This run uses the ASAP7 PDK with modified .lib files. The gates' delay, capacitance and power values were changed, so the results differ from those of the original ASAP7. The other PDK files (.lef, .gds, wire RC) are unchanged.

## src/rtl/rf_wr_arbiter.sv

```systemverilog
// Round-robin arbiter for the single register-file write port, one-cycle registered write.
// Define RF_ARB_LOCK_EN to add req_lock and the ARB/LOCKED ownership FSM.
module rf_wr_arbiter #(
    parameter int NREQ   = 2,
    parameter int DWIDTH = 16
) (
    input  logic                   clk,
    input  logic                   rst,
    input  logic [NREQ-1:0]        req_valid,
    input  logic [3*NREQ-1:0]      req_reg,
    input  logic [DWIDTH*NREQ-1:0] req_data,
`ifdef RF_ARB_LOCK_EN
    input  logic [NREQ-1:0]        req_lock,
`endif
    output logic [NREQ-1:0]        req_ready,
    input  logic                   rf_stall,
    output logic [7:0]             wr_en,
    output logic [DWIDTH-1:0]      wr_data,
    output logic [2:0]             wr_reg,
    output logic                   err,
    output logic                   dbg_locked,
    output logic [1:0]             dbg_ptr
);
    typedef enum logic {ARB = 1'b0, LOCKED = 1'b1} state_e;

    state_e            state_q, state_d;
    logic [1:0]        owner_q, owner_d;
    logic [1:0]        ptr_q, ptr_d;
    logic [NREQ-1:0]   pend_q, pend_d;
    logic              err_q;
    logic [7:0]        wr_en_q;
    logic [DWIDTH-1:0] wr_data_q;
    logic [2:0]        wr_reg_q;

    // Request vectors padded to 4 bits so a 2-bit index is always in range.
    logic [3:0]        valid_ext, lock_ext, elig_ext, grant_ext, drop_ext;
    logic [1:0]        cand, win, win_next;
    logic              found, xfer, viol;
    logic [2:0]        sel_reg;
    logic [DWIDTH-1:0] sel_data;

    always_comb begin
        valid_ext = '0;
        valid_ext[NREQ-1:0] = req_valid;
        lock_ext = '0;
`ifdef RF_ARB_LOCK_EN
        lock_ext[NREQ-1:0] = req_lock;
`endif
        drop_ext = '0;
        drop_ext[NREQ-1:0] = pend_q & ~req_valid;
        elig_ext = (state_q == LOCKED) ? (valid_ext & (4'b0001 << owner_q)) : valid_ext;
    end

    always_comb begin
        found = 1'b0;
        win   = '0;
        cand  = '0;
        for (int k = 0; k < NREQ; k++) begin
            cand = 2'((int'(ptr_q) + k) % NREQ);
            if (!found && elig_ext[cand]) begin
                found = 1'b1;
                win   = cand;
            end
        end
        xfer      = found & ~rst & ~rf_stall;
        grant_ext = '0;
        if (xfer) begin
            grant_ext[win] = 1'b1;
        end
        win_next = (win == 2'(NREQ - 1)) ? 2'd0 : win + 2'd1;
    end

    assign req_ready = grant_ext[NREQ-1:0];

    always_comb begin
        sel_reg  = '0;
        sel_data = '0;
        for (int k = 0; k < NREQ; k++) begin
            if (win == 2'(k)) begin
                sel_reg  = req_reg[3*k +: 3];
                sel_data = req_data[DWIDTH*k +: DWIDTH];
            end
        end
    end

    // A requester still waiting after this edge must keep its valid high next cycle.
    always_comb begin
        state_d = state_q;
        owner_d = owner_q;
        ptr_d   = ptr_q;
        pend_d  = req_valid & ~req_ready;
        viol    = 1'b0;
        case (state_q)
            ARB: begin
                viol = |drop_ext;
                if (xfer) begin
                    ptr_d = win_next;
                    if (lock_ext[win]) begin
                        state_d = LOCKED;
                        owner_d = win;
                    end
                end
            end
            LOCKED: begin
                viol = drop_ext[owner_q];
                if (xfer) begin
                    if (!lock_ext[win]) begin
                        state_d = ARB;
                        ptr_d   = win_next;
                    end
                end else if (drop_ext[owner_q]) begin
                    state_d = ARB;
                end
            end
            default: state_d = ARB;
        endcase
    end

    always_ff @(posedge clk) begin
        if (rst) begin
            state_q   <= ARB;
            owner_q   <= '0;
            ptr_q     <= '0;
            pend_q    <= '0;
            err_q     <= 1'b0;
            wr_en_q   <= 8'h00;
            wr_data_q <= '0;
            wr_reg_q  <= '0;
        end else begin
            state_q <= state_d;
            owner_q <= owner_d;
            ptr_q   <= ptr_d;
            pend_q  <= pend_d;
            err_q   <= err_q | viol;
            wr_en_q <= xfer ? (8'h01 << sel_reg) : 8'h00;
            if (xfer) begin
                wr_reg_q  <= sel_reg;
                wr_data_q <= sel_data;
            end
        end
    end

    assign wr_en      = wr_en_q;
    assign wr_data    = wr_data_q;
    assign wr_reg     = wr_reg_q;
    assign err        = err_q;
    assign dbg_locked = (state_q == LOCKED);
    assign dbg_ptr    = ptr_q;

endmodule

```

## config.mk

```make
export PLATFORM = asap7
export DESIGN_NAME = rf_wr_arbiter
export DESIGN_NICKNAME = d
export VERILOG_FILES = /design/src/rtl/rf_wr_arbiter.sv
export SDC_FILE = /design/constraint.sdc
export NUM_CORES = 1
export LEC_CHECK = 0
export ABC_AREA = 1
export BUFFER_PORTS_ARGS = -buffer_cell BUFx4_ASAP7_75t_R
export CORE_MARGIN = 1
export CORE_UTILIZATION = 50
export CORNER = TC
export DETAILED_ROUTE_END_ITERATION = 7
export GPL_ROUTABILITY_DRIVEN = 0
export GPL_TIMING_DRIVEN = 0
export PLACE_DENSITY_LB_ADDON = 0.15
export SLEW_MARGIN = 10
export SYNTH_ARGS = -nofsm -noshare
export SYNTH_HDL_FRONTEND = slang
export SYNTH_SLANG_ARGS = --single-unit
export TC_NLDM_LIB_FILES = /design/modified/asap7sc7p5t_AO_RVT_TT_nldm_211120.lib /design/modified/asap7sc7p5t_INVBUF_RVT_TT_nldm_220122.lib /design/modified/asap7sc7p5t_OA_RVT_TT_nldm_211120.lib /design/modified/asap7sc7p5t_SIMPLE_RVT_TT_nldm_211120.lib /design/modified/asap7sc7p5t_SEQ_RVT_TT_nldm_220123.lib
```

## constraint.sdc

```tcl
# times in ps, capacitances in fF
create_clock -name clk -period 260 [get_ports clk]
set_input_delay 39 -clock clk [delete_from_list [all_inputs] [get_ports clk]]
set_output_delay 39 -clock clk [all_outputs]
set_load 1 [all_outputs]
```

## asap7_excerpts/config.mk

```make
# Some lines of asap7/config.mk
# The design's config.mk overrides what is set with ?=.
export DONT_USE_CELLS          = *x1p*_ASAP7* *xp*_ASAP7*
export DONT_USE_CELLS          += SDF* ICG*
export PLACE_DENSITY ?= 0.60
export MIN_ROUTING_LAYER       ?= M2
export MIN_CLK_ROUTING_LAYER   ?= M4
export MAX_ROUTING_LAYER       ?= M7
```

## asap7_excerpts/tech.lef

```lef
# Some lines of asap7/lef/asap7_tech_1x_201209.lef
LAYER M1
  TYPE ROUTING ;
  DIRECTION VERTICAL ;
  PITCH 0.036 ;
  WIDTH 0.018 ;
END M1
LAYER M2
  TYPE ROUTING ;
  DIRECTION HORIZONTAL ;
  WIDTH 0.018 ;
  PITCH 0.045 0.036 ;
END M2
LAYER M3
  TYPE ROUTING ;
  DIRECTION VERTICAL ;
  PITCH 0.036 ;
  WIDTH 0.018 ;
END M3
LAYER M4
  TYPE ROUTING ;
  DIRECTION HORIZONTAL ;
  PITCH 0.048 ;
  WIDTH 0.024 ;
END M4
LAYER M5
  TYPE ROUTING ;
  DIRECTION VERTICAL ;
  PITCH 0.048 ;
  WIDTH 0.024 ;
END M5
LAYER M6
  TYPE ROUTING ;
  DIRECTION HORIZONTAL ;
  PITCH 0.064 ;
  WIDTH 0.032 ;
END M6
LAYER M7
  TYPE ROUTING ;
  DIRECTION VERTICAL ;
  PITCH 0.064 ;
  WIDTH 0.032 ;
  TYPE ROUTING ;
  DIRECTION VERTICAL ;
END M7
# Some lines of asap7/lef/asap7sc7p5t_28_R_1x_220121a.lef
SITE asap7sc7p5t
  CLASS CORE ;
  SIZE 0.054 BY 0.270 ;
END asap7sc7p5t
```

## asap7_excerpts/setRC.tcl

```tcl
# Some lines of asap7/setRC.tcl
# Resistance in kohm and capacitance in fF, per um of wire. Final timing uses extracted values instead.
set_layer_rc -layer M2 -resistance 4.62311E-02 -capacitance 1.84542E-01
set_layer_rc -layer M3 -resistance 3.63251E-02 -capacitance 1.53955E-01
set_layer_rc -layer M4 -resistance 2.03083E-02 -capacitance 1.89434E-01
set_layer_rc -layer M5 -resistance 1.93005E-02 -capacitance 1.71593E-01
set_layer_rc -layer M6 -resistance 1.18619E-02 -capacitance 1.76146E-01
set_layer_rc -layer M7 -resistance 1.25311E-02 -capacitance 1.47030E-01
set_wire_rc -signal -resistance 3.23151E-02 -capacitance 1.73323E-01
set_wire_rc -clock -resistance 5.13971E-02 -capacitance 1.44549E-01
```

## asap7_excerpts/modified/cells.lib

```liberty
/* Modified .lib (not the original ASAP7 values) */
/* An excerpt, not the whole library; the values are the modified ones that the flow read. Cells:
   for some kinds of gate, the type with the most instances after synthesis (run 1). Some cells of
   the worst setup path after synthesis (run 1) are included. Delay tables are given for some arcs
   of that path, cut to the rows and columns near its slews and loads. The other tables are samples,
   cut to their first index points. Units and nominal conditions, the same in each file, are given
   once. Other cells, attributes and tables are omitted. */
/* /design/modified/asap7sc7p5t_AO_RVT_TT_nldm_211120.lib (modified) */
library (asap7sc7p5t_AO_RVT_TT_nldm_211120) {
  delay_model : table_lookup;
  capacitive_load_unit (1,ff);
  leakage_power_unit : "1pW";
  time_unit : "1ps";
  voltage_unit : "1V";
  nom_voltage : 0.7;
  lu_table_template (delay_template_7x7_x1) {
    variable_1 : input_net_transition;
    variable_2 : total_output_net_capacitance;
  }
  cell (AOI21x1_ASAP7_75t_R) {
    area : 0.11664;
    leakage_power () {
      value : 120.611;
    }
    pin (Y) {
      direction : output;
      function : "(!A1 * !B) + (!A2 * !B)";
      timing () {
        related_pin : "A1";
        timing_sense : negative_unate;
        timing_type : combinational;
        cell_rise (delay_template_7x7_x1) {
          index_1 ("5, 10");
          index_2 ("0.36, 0.72, 1.44");
          values ( \
            "6.74367, 8.00482, 10.4281", \
            "7.77303, 9.02221, 11.46" \
          );
        }
      }
    }
    pin (A1) {
      direction : input;
      capacitance : 1.46853;
      rise_capacitance : 1.45046;
      fall_capacitance : 1.46853;
    }
    pin (A2) {
      direction : input;
      capacitance : 1.27154;
      rise_capacitance : 1.27154;
      fall_capacitance : 1.27045;
    }
    pin (B) {
      direction : input;
      capacitance : 1.49737;
      rise_capacitance : 1.49737;
      fall_capacitance : 1.49477;
    }
  }
}
/* /design/modified/asap7sc7p5t_INVBUF_RVT_TT_nldm_220122.lib (modified) */
library (asap7sc7p5t_INVBUF_RVT_TT_nldm_211120) {
  lu_table_template (delay_template_7x7_x1) {
    variable_1 : input_net_transition;
    variable_2 : total_output_net_capacitance;
  }
  power_lut_template (power_template_7x7_x1) {
    variable_1 : input_transition_time;
    variable_2 : total_output_net_capacitance;
  }
  cell (BUFx12f_ASAP7_75t_R) {
    area : 0.26244;
    leakage_power () {
      value : 671.207;
    }
    pin (Y) {
      direction : output;
      function : "A";
      timing () {
        related_pin : "A";
        timing_sense : positive_unate;
        timing_type : combinational;
        cell_rise (delay_template_7x7_x1) {
          index_1 ("10, 20");
          index_2 ("11.52, 23.04");
          values ( \
            "22.6745, 27.8963", \
            "26.4104, 31.6359" \
          );
        }
      }
    }
    pin (A) {
      direction : input;
      capacitance : 2.34288;
      rise_capacitance : 2.34288;
      fall_capacitance : 2.34141;
    }
  }
  cell (INVx1_ASAP7_75t_R) {
    area : 0.04374;
    leakage_power () {
      value : 74.1803;
    }
    pin (Y) {
      direction : output;
      function : "!A";
      internal_power () {
        related_pin : "A";
        rise_power (power_template_7x7_x1) {
          index_1 ("5, 10");
          index_2 ("0.72, 1.44, 2.88");
          values ( \
            "0.104555, 0.107291, 0.109139", \
            "0.0999638, 0.102545, 0.103335" \
          );
        }
      }
    }
    pin (A) {
      direction : input;
      capacitance : 0.880298;
      rise_capacitance : 0.880298;
      fall_capacitance : 0.879899;
    }
  }
  cell (INVx2_ASAP7_75t_R) {
    area : 0.05832;
    pin (Y) {
      direction : output;
      function : "!A";
      timing () {
        related_pin : "A";
        timing_sense : negative_unate;
        timing_type : combinational;
        cell_rise (delay_template_7x7_x1) {
          index_1 ("10, 20");
          index_2 ("5.76, 11.52");
          values ( \
            "11.8586, 19.8603", \
            "14.5463, 22.479" \
          );
        }
      }
    }
    pin (A) {
      direction : input;
      capacitance : 1.69379;
      rise_capacitance : 1.69379;
      fall_capacitance : 1.69209;
    }
  }
}
/* /design/modified/asap7sc7p5t_OA_RVT_TT_nldm_211120.lib (modified) */
library (asap7sc7p5t_OA_RVT_TT_nldm_211120) {
  lu_table_template (delay_template_7x7_x1) {
    variable_1 : input_net_transition;
    variable_2 : total_output_net_capacitance;
  }
  power_lut_template (power_template_7x7_x1) {
    variable_1 : input_transition_time;
    variable_2 : total_output_net_capacitance;
  }
  cell (OAI21x1_ASAP7_75t_R) {
    area : 0.11664;
    leakage_power () {
      value : 147.089;
    }
    pin (Y) {
      direction : output;
      function : "(!A1 * !A2) + (!B)";
      timing () {
        related_pin : "A2";
        timing_sense : negative_unate;
        timing_type : combinational;
        cell_rise (delay_template_7x7_x1) {
          index_1 ("10, 20, 40");
          index_2 ("1.44, 2.88");
          values ( \
            "9.73838, 13.5227", \
            "11.5298, 15.3136", \
            "14.346, 18.6986" \
          );
        }
      }
      internal_power () {
        related_pin : "B";
        when : "(!A1 * A2)";
        rise_power (power_template_7x7_x1) {
          index_1 ("5, 10, 20");
          index_2 ("0.72, 1.44, 2.88");
          values ( \
            "0.336616, 0.340231, 0.346041", \
            "0.326811, 0.333359, 0.335739", \
            "0.32255, 0.324464, 0.332012" \
          );
        }
      }
    }
    pin (A1) {
      direction : input;
      capacitance : 1.25701;
      rise_capacitance : 1.25701;
      fall_capacitance : 1.23967;
    }
    pin (A2) {
      direction : input;
      capacitance : 1.07632;
      rise_capacitance : 1.07632;
      fall_capacitance : 1.07624;
    }
    pin (B) {
      direction : input;
      capacitance : 1.41328;
      rise_capacitance : 1.41086;
      fall_capacitance : 1.41328;
    }
  }
}
/* /design/modified/asap7sc7p5t_SIMPLE_RVT_TT_nldm_211120.lib (modified) */
library (asap7sc7p5t_SIMPLE_RVT_TT_nldm_211120) {
  lu_table_template (delay_template_7x7_x1) {
    variable_1 : input_net_transition;
    variable_2 : total_output_net_capacitance;
  }
  cell (AND2x2_ASAP7_75t_R) {
    area : 0.08748;
    leakage_power () {
      value : 142.297;
    }
    pin (Y) {
      direction : output;
      function : "(A * B)";
    }
    pin (A) {
      direction : input;
      capacitance : 0.536492;
      rise_capacitance : 0.536492;
      fall_capacitance : 0.521814;
    }
    pin (B) {
      direction : input;
      capacitance : 0.584217;
      rise_capacitance : 0.583888;
      fall_capacitance : 0.584217;
    }
  }
  cell (AND2x4_ASAP7_75t_R) {
    area : 0.1458;
    pin (Y) {
      direction : output;
      function : "(A * B)";
      timing () {
        related_pin : "A";
        timing_sense : positive_unate;
        timing_type : combinational;
        cell_fall (delay_template_7x7_x1) {
          index_1 ("20, 40, 80");
          index_2 ("2.88, 5.76");
          values ( \
            "18.8095, 21.1697", \
            "23.8987, 26.2571", \
            "31.1303, 33.74" \
          );
        }
      }
    }
    pin (A) {
      direction : input;
      capacitance : 1.13533;
      rise_capacitance : 1.13533;
      fall_capacitance : 1.11016;
    }
    pin (B) {
      direction : input;
      capacitance : 1.09492;
      rise_capacitance : 1.09385;
      fall_capacitance : 1.09492;
    }
  }
  cell (NAND2x1_ASAP7_75t_R) {
    area : 0.08748;
    leakage_power () {
      value : 127.73;
    }
    pin (Y) {
      direction : output;
      function : "(!A) + (!B)";
    }
    pin (A) {
      direction : input;
      capacitance : 1.12881;
      rise_capacitance : 1.12881;
      fall_capacitance : 1.08753;
    }
    pin (B) {
      direction : input;
      capacitance : 1.12898;
      rise_capacitance : 1.12728;
      fall_capacitance : 1.12898;
    }
  }
  cell (NAND2x2_ASAP7_75t_R) {
    area : 0.1458;
    pin (Y) {
      direction : output;
      function : "(!A) + (!B)";
      timing () {
        related_pin : "B";
        timing_sense : negative_unate;
        timing_type : combinational;
        cell_fall (delay_template_7x7_x1) {
          index_1 ("20, 40");
          index_2 ("2.88, 5.76, 11.52");
          values ( \
            "9.15947, 12.338, 17.9956", \
            "11.7757, 16.1032, 22.7201" \
          );
        }
      }
    }
    pin (A) {
      direction : input;
      capacitance : 2.19114;
      rise_capacitance : 2.19114;
      fall_capacitance : 2.1062;
    }
    pin (B) {
      direction : input;
      capacitance : 2.32505;
      rise_capacitance : 2.32348;
      fall_capacitance : 2.32505;
    }
  }
  cell (NOR2x1_ASAP7_75t_R) {
    area : 0.08748;
    leakage_power () {
      value : 87.8072;
    }
    pin (Y) {
      direction : output;
      function : "(!A * !B)";
      timing () {
        related_pin : "A";
        timing_sense : negative_unate;
        timing_type : combinational;
        cell_rise (delay_template_7x7_x1) {
          index_1 ("5, 10");
          index_2 ("0.72, 1.44, 2.88");
          values ( \
            "10.7305, 13.9744, 20.3647", \
            "12.469, 15.7384, 22.162" \
          );
        }
      }
    }
    pin (A) {
      direction : input;
      capacitance : 1.06144;
      rise_capacitance : 1.02157;
      fall_capacitance : 1.06144;
    }
    pin (B) {
      direction : input;
      capacitance : 1.07821;
      rise_capacitance : 1.07821;
      fall_capacitance : 1.07559;
    }
  }
  cell (OR2x4_ASAP7_75t_R) {
    area : 0.11664;
    leakage_power () {
      value : 353.993;
    }
    pin (Y) {
      direction : output;
      function : "(A) + (B)";
      timing () {
        related_pin : "A";
        timing_sense : positive_unate;
        timing_type : combinational;
        cell_rise (delay_template_7x7_x1) {
          index_1 ("5, 10, 20");
          index_2 ("2.88, 5.76, 11.52");
          values ( \
            "22.8528, 26.3667, 32.3534", \
            "24.401, 27.936, 33.9157", \
            "27.6433, 31.1562, 37.1385" \
          );
        }
      }
    }
    pin (A) {
      direction : input;
      capacitance : 0.621669;
      rise_capacitance : 0.606652;
      fall_capacitance : 0.621669;
    }
    pin (B) {
      direction : input;
      capacitance : 0.639542;
      rise_capacitance : 0.639542;
      fall_capacitance : 0.639277;
    }
  }
  cell (TIELOx1_ASAP7_75t_R) {
    area : 0.04374;
    leakage_power () {
      value : 1.5397;
    }
    pin (L) {
      direction : output;
      function : "0";
    }
  }
}
/* /design/modified/asap7sc7p5t_SEQ_RVT_TT_nldm_220123.lib (modified) */
library (asap7sc7p5t_SEQ_RVT_TT_nldm_220123) {
  lu_table_template (delay_template_7x7) {
    variable_1 : input_net_transition;
    variable_2 : total_output_net_capacitance;
  }
  power_lut_template (passive_power_template_7x1) {
    variable_1 : input_transition_time;
  }
  cell (DFFHQNx1_ASAP7_75t_R) {
    area : 0.2916;
    leakage_power () {
      value : 192.979;
    }
    pin (QN) {
      direction : output;
      function : "IQN";
      timing () {
        related_pin : "CLK";
        timing_sense : non_unate;
        timing_type : rising_edge;
        cell_fall (delay_template_7x7) {
          index_1 ("5, 10");
          index_2 ("1.44, 2.88, 5.76");
          values ( \
            "62.2738, 72.5022, 87.7866", \
            "64.4108, 74.6402, 89.9251" \
          );
        }
      }
    }
    pin (CLK) {
      direction : input;
      capacitance : 0.574431;
      rise_capacitance : 0.574105;
      fall_capacitance : 0.574431;
      internal_power () {
        when : "(!D * !QN)";
        fall_power (passive_power_template_7x1) {
          index_1 ("5, 10");
          values ( \
            "0.390209, 0.387875" \
          );
        }
      }
    }
    pin (D) {
      direction : input;
      capacitance : 0.676175;
      rise_capacitance : 0.676175;
      fall_capacitance : 0.672404;
    }
    ff (IQN,IQNN) {
      clocked_on : "CLK";
      next_state : "!D";
    }
  }
}
```

(results with the modified .lib)
## Cells and area after synthesis (run 1), for the excerpt's cell types

Cells by type:

| cell type | count | total area (um^2) |
|---|---|---|
| INVx1 | 51 | 2.231 |
| OAI21x1 | 33 | 3.849 |
| DFFHQNx1 | 32 | 9.331 |
| NAND2x1 | 24 | 2.100 |
| NOR2x1 | 10 | 0.875 |
| AOI21x1 | 8 | 0.933 |
| BUFx12f | 3 | 0.787 |
| NAND2x2 | 3 | 0.437 |
| AND2x2 | 3 | 0.262 |
| AND2x4 | 1 | 0.146 |
| OR2x4 | 1 | 0.117 |
| INVx2 | 1 | 0.058 |
| TIELOx1 | 1 | 0.044 |
| other types (11) | 40 | 5.118 |
| total | 211 | 26.288 |

## Cell delays on the worst setup path before layout (run 1)

No wires, ideal clock.

- Kind: flip-flop to flip-flop
- Clock arrival at the launching flip-flop: 0.0 ps

Arc by arc:

| cell type | pins | edge in and out | slew at the input (ps) | load capacitance (fF) | cell delay (ps) |
|---|---|---|---|---|---|
| DFFHQNx1 | CLK -> QN | rise -> fall | 0.0 | 3.08 | 71.4 |
| AND2x4 | A -> Y | fall -> fall | 44.6 | 5.73 | 27.1 |
| OAI21x1 | A2 -> Y | fall -> rise | 11.6 | 2.34 | 12.4 |
| BUFx12f | A -> Y | rise -> rise | 19.0 | 15.72 | 27.9 |
| NAND2x2 | B -> Y | rise -> fall | 20.3 | 4.98 | 11.5 |
| INVx2 | A -> Y | fall -> rise | 15.3 | 7.42 | 15.6 |
| AND3x1 | A -> Y | rise -> rise | 24.3 | 0.68 | 20.4 |

- Arrival time: 186.4 ps
- Required time: 236.2 ps
- Path slack: 49.8 ps

(results with the modified .lib)
==> results of run 1 <==
## logic make-up after synthesis
kind of cell	count (synthesis)	share of synthesized area
buf+inv	64	0.1559
simple gates	59	0.2479
compound gates	55	0.2396
flops	32	0.3550
other cells	1	0.001664
## final cells by class
class / count / area (um^2) / share of cell area
buffer: 11 / 2.041 / 0.05170
clock buffer: 8 / 0.7144 / 0.01809
inverter: 53 / 2.479 / 0.06278
multi-input combinational: 114 / 12.87 / 0.3261
sequential: 32 / 9.331 / 0.2363
tap: 52 / 1.516 / 0.03840
tie: 1 / 0.04374 / 0.001108
timing repair buffer: 111 / 10.48 / 0.2655
## cell usage in the layout (no fill, tap or decap), drive strengths merged
| cell type | n |
|---|---|
| TIELO | 1 |
| AOI21 | 8 |
| INV | 53 |
| AND3 | 1 |
| NAND2 | 27 |
| BUF | 130 |
| AND2 | 4 |
| OR2 | 1 |
| OR3 | 1 |
| OAI22 | 2 |
| OAI21 | 33 |
| OA21 | 12 |
| NAND3 | 15 |
| DFFHQN | 32 |
| NOR2 | 10 |
## what timing repair did
action	CTS	global route
setup buffers	12	2
hold endpoints to repair	11	5
endpoints found under the setup margin	2	4
gates cloned	0	0
pin swaps	5	0
hold buffers	17	8
gates resized for setup	12	3
## per-stage QoR
step | instance area, um^2 | total power [uW]
after floorplan | 26.29 | 179.7
after global placement | 35.25 | 216.7
after detailed placement | 35.25 | 217.3
after CTS | 38.77 | 318.9
after global routing | 39.48 | 330.8
final | 39.48 | 320.1
## worst max path at each step
stage	startpoint	endpoint	slack (ps)	depth (start not counted)
2_1_floorplan	dbg_locked	dbg_locked	50	6
3_3_place_gp	dbg_locked	req_ready[1]	16	5
3_5_place_dp	dbg_locked	req_ready[1]	15	5
4_1_cts	dbg_locked	req_ready[0]	-15	7
5_1_grt	dbg_locked	req_ready[0]	-26	7
6_report	dbg_locked	req_ready[0]	-17	7
## per-layer routing
| metal | share of wire | wire length, um | GRT usage |
|---|---|---|---|
| M2 | 0.36 | 183 | 0.1417 |
| M3 | 0.45 | 228 | 0.1441 |
| M7 | 0 | 0 | 0 |
| M6 | 0 | 0 | 0 |
| M5 | 0.091 | 46 | 0.04389 |
| M4 | 0.095 | 48 | 0.04249 |
## power by group through the flow
stage / clock, uW / sequential, uW / combinational [uW]
finish: 92.5 / 110 / 117
global route: 97.6 / 111 / 123
CTS: 93.7 / 110 / 115
detailed placement: 0 / 115 / 103
global placement: 0 / 115 / 102
floorplan: 0 / 114 / 65.3
## worst max-delay path, stage by stage (launching register included)
cell and delay [ps]:
DFFHQNx1 79, AND2x4 23, OAI21x1 12, BUFx12f 25
INVx8 5, NAND2x2 9, INVx2 5, BUFx6f 17
==> impl_metrics.py, run 1 <==
metrics = {
    "placement": {
        "dp_hpwl_um": 390.8,
        "io_buffers": 73,
        "place_ws_ps": 15.01,
        "dp.cells": 336,
    },
    "timing": {
        "setup_ws_ps": -17.12,
        "slew_violations": 0,
        "finalHoldViolCount": 0,
        "whs_ps": 2.438,
        "maxSlewHeadroom": 0.7307,
        "finalSetupTns_ps": -33.03,
        "rsz0062_at_grt": "true",
        "tightest_slew_ps": 86.18,
        "min_period_ps": 277.1,
        "setup_violations": 2,
        "clock-skew-final_ps": 6.066,
        "fin_crit_sh": 1.066,
        "fmax_mhz": 3609,
    },
    "logic_synthesis": {
        "syn_inst": 211,
        "synthFlopType": "DFFHQNx1",
        "synth_top_area_share": 0.3550,
        "synth_area_um2": 26.29,
        "async_flop_share": 0,
        "synthTopCellsByArea": "DFFHQNx1 35%, OAI21x1 15%, NAND3x1 9.2%",
        "netlist_top_cells_count": "51 x INVx1, 33 x OAI21x1, 32 x DFFHQNx1, 24 x NAND2x1, 15 x NAND3x1",
        "synth_nets": 254,
        "ys_seq_area_frac": 0.3550,
        "yosysTopAreaCell": "DFFHQNx1",
        "yosys_warnings": 1,
        "synth-seq-cells": 32,
        "yosysMostFrequentCell": "INVx1",
        "ys_types": 24,
        "synth_area_per_cell_um2": 0.1246,
    },
    "critical_path": {
        "rr_worst_depth": 9,
        "critPathMaxFanout": 4,
        "r2r-start": "dbg_locked",
        "crit_type": "flip-flop to output pin",
        "ff2ff_setup_slack_ps": 13,
        "cp.arrival_ps": 238,
        "critPathRequiredTime_ps": 221,
        "start_kind": "flip-flop",
        "r2r_end": "wr_data[4]",
        "endpoint_kind": "output pin",
    },
    "route": {
        "wl_per_cell_um": 1.325,
        "finalWirelength_um": 506,
        "vias": 2027,
        "drtIter0Drc": 26,
        "drc_errors": 0,
        "ant_nets": 0,
        "firstDrtPassIters": 2,
        "vias_per_cell": 5.306,
    },
    "die": {
        "core.rowCount": 26,
        "start_util": 0.5214,
        "io_pins": 76,
        "die_h_um": 9.250,
        "dieArea_um2": 85.56,
        "die_x_um": 9.250,
        "core_area_um2": 50.42,
    },
    "finish": {
        "fin_nets": 372,
        "area_growth_pct": 50.19,
        "largest_reg_flops": 16,
        "fill_cells": 264,
        "instances_no_fill": 382,
        "drive_above_1_share": 0.4727,
        "final_core_util": 0.7831,
        "insertedDiodeCount": 0,
    },
    "clock_tree": {
        "cts-root-buf": "BUFx2",
        "clk_path_buf_depth": 2,
        "clk_latency_ps": 61,
        "cts_tree": "done",
        "htreeDepth": 2,
        "path_clk_slew_ps": 39,
        "numCtsBuffers": 5,
        "numClockSinks": 32,
    },
    "pwr": {
        "p_int_uw": 204.7,
        "p_leak_uw": 0.03631,
        "p_comb_frac": 0.367,
        "p_clk_frac": 0.289,
        "seq_power_share": 0.344,
        "p_per_area_mw_per_mm2": 8108,
        "switchingPower_uw": 115.4,
        "ir_drop_v": 0.002741,
        "swShare": 0.3605,
    },
    "global_routing": {
        "grt_max_degree": 11,
        "grtUsageTotal": 0.07545,
        "grt.overflow.total": 0,
        "grt_pass1_wl_um": 829,
        "grt_pass1_vias": 2006,
    },
    "status": {
        "status": "finished with violations",
        "violations": "negative setup slack",
    },
    "min_path": {
        "whs_endpoint": "wr_data[8]",
        "worstHoldPathCells": 4,
        "hold_path_startpoint": "req_data[8]",
        "hold_class": "input port to flip-flop",
    },
    "job": {
        "max-cap-violations": 0,
    },
}
Note: power is estimated with default switching activity, not from simulation.
==> run 2, diff against run 1 <==
- TNS_END_PERCENT: not set -> 30
(results with the modified .lib)
==> run 2 against run 1 <==
  * The run still ends with negative setup slack unresolved
  * Setup slack got worse by 0.52 ps
  * Critical path depth unchanged
  * Critical endpoint unchanged
  * Die area unchanged
  * Final cell count unchanged
  * Clock power is 0.4% higher
  * Hold slack got worse by 0.68 ps
==> impl_metrics.py, run 2 (synthesis gave the netlist of run 1 again) <==
metrics = {
    "clock_tree": {
        "path_clk_slew_ps": 40,
        "cts-root-buf": "BUFx2",
        "numClockSinks": 32,
        "clk_path_buf_depth": 2,
        "clk_latency_ps": 62,
        "htreeDepth": 2,
        "numCtsBuffers": 5,
        "cts_tree": "done",
    },
    "route": {
        "wl_m2_um": 177,
        "wl_m4_um": 53,
        "ant_nets": 0,
        "finalWirelength_um": 511,
        "wl_m3_um": 235,
        "firstDrtPassIters": 2,
        "wl_per_cell_um": 1.338,
        "vias_per_cell": 5.288,
        "drtIter0Drc": 26,
        "drc_errors": 0,
        "vias": 2020,
    },
    "die": {
        "start_util": 0.5214,
        "die_h_um": 9.250,
        "io_pins": 76,
        "core.rowCount": 26,
        "dieArea_um2": 85.56,
        "core_area_um2": 50.42,
        "die_x_um": 9.250,
    },
    "critical_path": {
        "rr_worst_depth": 9,
        "cp_slowest_cell": "DFFHQNx1",
        "cp.arrival_ps": 239,
        "path_buf_inv": 4,
        "critPathTopFamily": "flip-flops",
        "path_cells": "AND2x4 > OAI21x1 > BUFx12f > INVx8 > NAND2x2 > INVx2 > BUFx6f",
        "crit_type": "flip-flop to output pin",
        "cp.depth": 7,
        "critPathMaxFanout": 4,
        "endpoint_kind": "output pin",
        "crit_path_max_incr_delay_ps": 79,
        "start_kind": "flip-flop",
        "critPathRequiredTime_ps": 221,
    },
    "placement": {
        "dp_hpwl_um": 390.8,
        "io_buffers": 73,
    },
    "finish": {
        "area_growth_pct": 50.64,
        "mostFrequentLayoutCells": "71 x BUFx4, 48 x INVx1, 33 x OAI21x1",
        "multi_input_area_um2": 12.87,
        "largest_reg_flops": 16,
        "insertedDiodeCount": 0,
        "fin_nets": 372,
        "final_core_util": 0.7854,
        "fill_cells": 264,
        "drive_above_1_share": 0.4727,
        "regArea_um2": 9.331,
        "final_common_cell": "BUFx4",
    },
    "timing": {
        "whs_ps": 1.756,
        "tightest_slew_ps": 86.17,
        "setup_violations": 2,
        "maxSlewHeadroom": 0.7307,
        "setup_ws_ps": -17.64,
        "rsz0062_at_grt": "true",
        "fmax_mhz": 3602,
        "finalHoldViolCount": 0,
        "min_period_ps": 277.6,
        "fin_crit_sh": 1.068,
        "slew_violations": 0,
        "clock-skew-final_ps": 6.384,
    },
    "min_path": {
        "worstHoldPathCells": 4,
        "hold_class": "input port to flip-flop",
    },
    "job": {
        "max-cap-violations": 0,
    },
    "global_routing": {
        "grt_pass1_vias": 2006,
        "grt_max_degree": 11,
        "grt.overflow.total": 0,
        "grt_pass1_wl_um": 829,
        "grtUsageTotal": 0.07545,
    },
    "pwr": {
        "ir_drop_v": 0.002356,
        "p_leak_uw": 0.03674,
        "p_per_area_mw_per_mm2": 8087,
    },
    "status": {
        "status": "finished with violations",
        "violations": "negative setup slack",
    },
}
## run 2: changes by cell type in the layout (fill, tap and decap cells not counted)
cell / previous run / this run
BUFx3: 13 / 12
INVx2: 4 / 3
INVx3: 0 / 1
BUFx6f: 4 / 6
BUFx4: 72 / 71
## run 2: area by class of cell
cell class              count  area share
clock buffers               8     0.01804
inverters                  53     0.06296
flip-flops and latches     32      0.2356
well taps                  52     0.03829
repair buffers            111      0.2673
tie cells                   1    0.001105
multi-input cells         114      0.3251
plain buffers              11     0.05155
## run 2: stage by stage
stage | instance area (um^2) | setup WS [ps] | power (uW) | setup TNS [ps] | std cells
after global placement | 35.25 | 15.77 | 216.7 | 0 | 336
after CTS | 38.77 | -15.36 | 318.9 | -29.92 | 373
after detailed placement | 35.25 | 15.01 | 217.3 | 0 | 336
final | 39.60 | -17.64 | 320.2 | -34.14 | 382
after global routing | 39.60 | -25.88 | 330.5 | -54.39 | 382
after floorplan | 26.29 | 49.82 | 179.7 | 0 | 211
## run 2: worst paths after layout
check / from / to / slack, ps
min reg2reg: wr_reg[2] / wr_reg[2] / 59
min: req_data[8] / wr_data[8] / 2
max reg2reg: dbg_locked / wr_data[4] / 13
max: dbg_locked / req_ready[0] / -18
## run 2: power breakdown
part	internal (uW)	switching [uW]
sequential	106	4.14
combinational	58.4	58.7
clock	39.9	53.0
total	204	116
## run 2: repair_timing
action                                  4_1_cts  5_1_grt
endpoints found under the setup margin        2        4
pin swaps                                     5        0
gates resized for setup                      12        8
endpoints found under the hold margin        11        5
setup buffers                                12        1
hold buffers                                 17        8
## run 2: routing by layer
layer | track usage | vias up | share of wire
M4 | 0.04249 | 46 | 0.10
M1 | - | 876 | -
M5 | 0.04389 | 0 | 0.088
M7 | 0 | - | 0
M2 | 0.1417 | 987 | 0.35
M6 | 0 | 0 | 0
M3 | 0.1441 | 111 | 0.46
## run 2: worst register-to-register path: stages, from the launching register on
cell and delay [ps]:
DFFHQNx1 79, AND2x4 23, OAI21x1 13, BUFx12f 25, BUFx3 27, NAND2x2 12
INVx2 18, NAND2x1 11, OAI21x1 5, BUFx2 20
==> run 3, diff against run 2 <==
- CELL_PAD_IN_SITES_DETAIL_PLACEMENT: not set -> 0
- CELL_PAD_IN_SITES_GLOBAL_PLACEMENT: not set -> 2
- CORE_UTILIZATION: 50 -> 30
- GPL_ROUTABILITY_DRIVEN: 0 -> not set
(results with the modified .lib)
==> run 3 against run 2 <==
  * Power about the same
  * Register-to-register slack is essentially flat
  * Sequential share of layout area decreased by 0.67 points
  * Sequential power hardly changed
  * Largest power group unchanged
  * Final cell count is 7.1% higher
  * Maximum frequency down 1.2%
  * Critical endpoint unchanged
  * Routed wire length grew 14%
  * Setup slack got worse by 3.3 ps
  * The run still ends with negative setup slack unresolved
==> impl_metrics.py, run 3 (synthesis gave the netlist of run 1 again) <==
metrics = {
    "pwr": {
        "p_leak_uw": 0.03685,
        "p_per_area_mw_per_mm2": 7855,
        "p_int_uw": 196.2,
        "swShare": 0.3870,
        "seq_power_share": 0.344,
        "p_comb_frac": 0.380,
        "ir_drop_v": 0.001909,
        "switchingPower_uw": 123.9,
        "p_clk_frac": 0.277,
    },
    "clock_tree": {
        "numCtsBuffers": 5,
        "cts-root-buf": "BUFx2",
        "path_clk_slew_ps": 43,
        "clk_path_buf_depth": 2,
        "numClockSinks": 32,
        "htreeDepth": 2,
        "clk_latency_ps": 63,
        "cts_tree": "done",
    },
    "placement": {
        "dp_hpwl_um": 445.7,
        "place_congestion": 0.5091,
        "dp.cells": 352,
        "place_ws_ps": 12.58,
        "io_buffers": 73,
    },
    "critical_path": {
        "path_cells": "AND2x4 > OAI21x1 > BUFx12f > INVx8 > NAND2x2 > INVx2 > BUFx6f",
        "cp_slowest_cell": "DFFHQNx1",
        "start_kind": "flip-flop",
        "critPathMaxFanout": 4,
        "cp.arrival_ps": 242,
        "critPathRequiredTime_ps": 221,
        "crit_type": "flip-flop to output pin",
        "endpoint_kind": "output pin",
        "crit_path_max_incr_delay_ps": 78,
    },
    "finish": {
        "multi_input_area_um2": 12.93,
        "final_common_cell": "BUFx4",
        "drive_above_1_share": 0.4927,
        "instances_no_fill": 409,
        "area_growth_pct": 55.02,
        "fill_cells": 486,
        "fin_nets": 383,
        "regArea_um2": 9.331,
        "insertedDiodeCount": 0,
        "largest_reg_flops": 16,
        "final_core_util": 0.4779,
        "mostFrequentLayoutCells": "70 x BUFx4, 48 x INVx1, 45 x BUFx2",
    },
    "global_routing": {
        "grt_pass1_vias": 2192,
        "grt_pass1_wl_um": 955,
        "grtUsageTotal": 0.05974,
        "grt_max_degree": 11,
        "grt.overflow.total": 0,
    },
    "timing": {
        "maxSlewHeadroom": 0.7260,
        "whs_ps": 3.919,
        "finalHoldViolCount": 0,
        "setup_ws_ps": -20.95,
        "min_period_ps": 281.0,
        "clock-skew-final_ps": 5.342,
        "tightest_slew_ps": 87.69,
        "setup_violations": 2,
        "fin_crit_sh": 1.081,
        "rsz0062_at_grt": "true",
        "slew_violations": 0,
        "fmax_mhz": 3559,
        "finalSetupTns_ps": -39.35,
    },
    "status": {
        "violations": "negative setup slack",
        "status": "finished with violations",
    },
    "die": {
        "die_x_um": 11.36,
        "core_area_um2": 85.26,
        "core.rowCount": 34,
        "io_pins": 76,
        "dieArea_um2": 129.1,
        "start_util": 0.3083,
        "die_h_um": 11.36,
    },
    "route": {
        "finalWirelength_um": 581,
        "drtIter0Drc": 21,
        "ant_nets": 0,
        "firstDrtPassIters": 2,
        "vias": 2048,
        "drc_errors": 0,
        "vias_per_cell": 5.007,
        "wl_per_cell_um": 1.421,
    },
    "min_path": {
        "hold_class": "input port to flip-flop",
    },
    "job": {
        "max-cap-violations": 0,
    },
}
-- run 3: metrics by stage --
stage          power (uW)  cell area (um^2)
3_5_place_dp        218.8             35.72
6_report            320.1             40.75
4_1_cts             322.7             40.56
5_1_grt             333.9             40.75
3_3_place_gp        218.7             35.72
2_1_floorplan       179.7             26.29
-- run 3: power by group through the flow --
| stage | Clock (uW) | Sequential [uW] | Combinational, uW |
|---|---|---|---|
| after floorplan | 0 | 114 | 65.3 |
| after global placement | 0 | 115 | 104 |
| after detailed placement | 0 | 115 | 104 |
| after CTS | 90.6 | 110 | 122 |
| after global routing | 95.9 | 110 | 128 |
| final | 88.6 | 110 | 121 |
-- run 3: critical path, delay by kind of cell (launching register included) --
family	cells	cell delay (ps)
AOI/OAI and AO/OA	1	13
buffers and inverters	4	54
DFF	1	78
and+or+nand+nor	2	31
-- run 3: final cells by class --
class | count | share of cell area
Tie cell | 1 | 0.001073
Clock inverter | 2 | 0.002862
Buffer | 11 | 0.05009
Inverter | 53 | 0.06082
Multi-Input combinational cell | 114 | 0.3174
Sequential cell | 32 | 0.2290
Timing Repair Buffer | 122 | 0.2776
Clock buffer | 6 | 0.01252
Tap cell | 68 | 0.04866
-- run 3: timing repair --
action | in CTS | in global routing
pin swaps | 6 | 0
endpoints found under the setup margin | 2 | 4
hold buffers | 36 | 2
gates resized for setup | 16 | 2
hold endpoints to repair | 20 | 2
setup buffers | 11 | 0
-- run 3: worst paths after layout --
kind                start  slack (ps)            to  cells past startpoint
max            dbg_locked         -21  req_ready[0]                      7
min          req_valid[0]           4     pend_q[0]                      4
max reg2reg    dbg_locked          12      wr_en[4]                      7
min reg2reg     wr_reg[2]          58     wr_reg[2]                      1
-- run 3: per-layer routing --
| layer | part of all wire | routed length, um | track usage | vias to the layer above |
|---|---|---|---|---|
| M6 | 0 | 0 | 0 | 0 |
| M3 | 0.46 | 270 | 0.1188 | 103 |
| M5 | 0.067 | 39 | 0.02583 | 0 |
| M2 | 0.38 | 221 | 0.1181 | 1004 |
| M4 | 0.084 | 49 | 0.02970 | 43 |
| M7 | 0 | 0 | 0 | - |
| M1 | - | - | - | 898 |
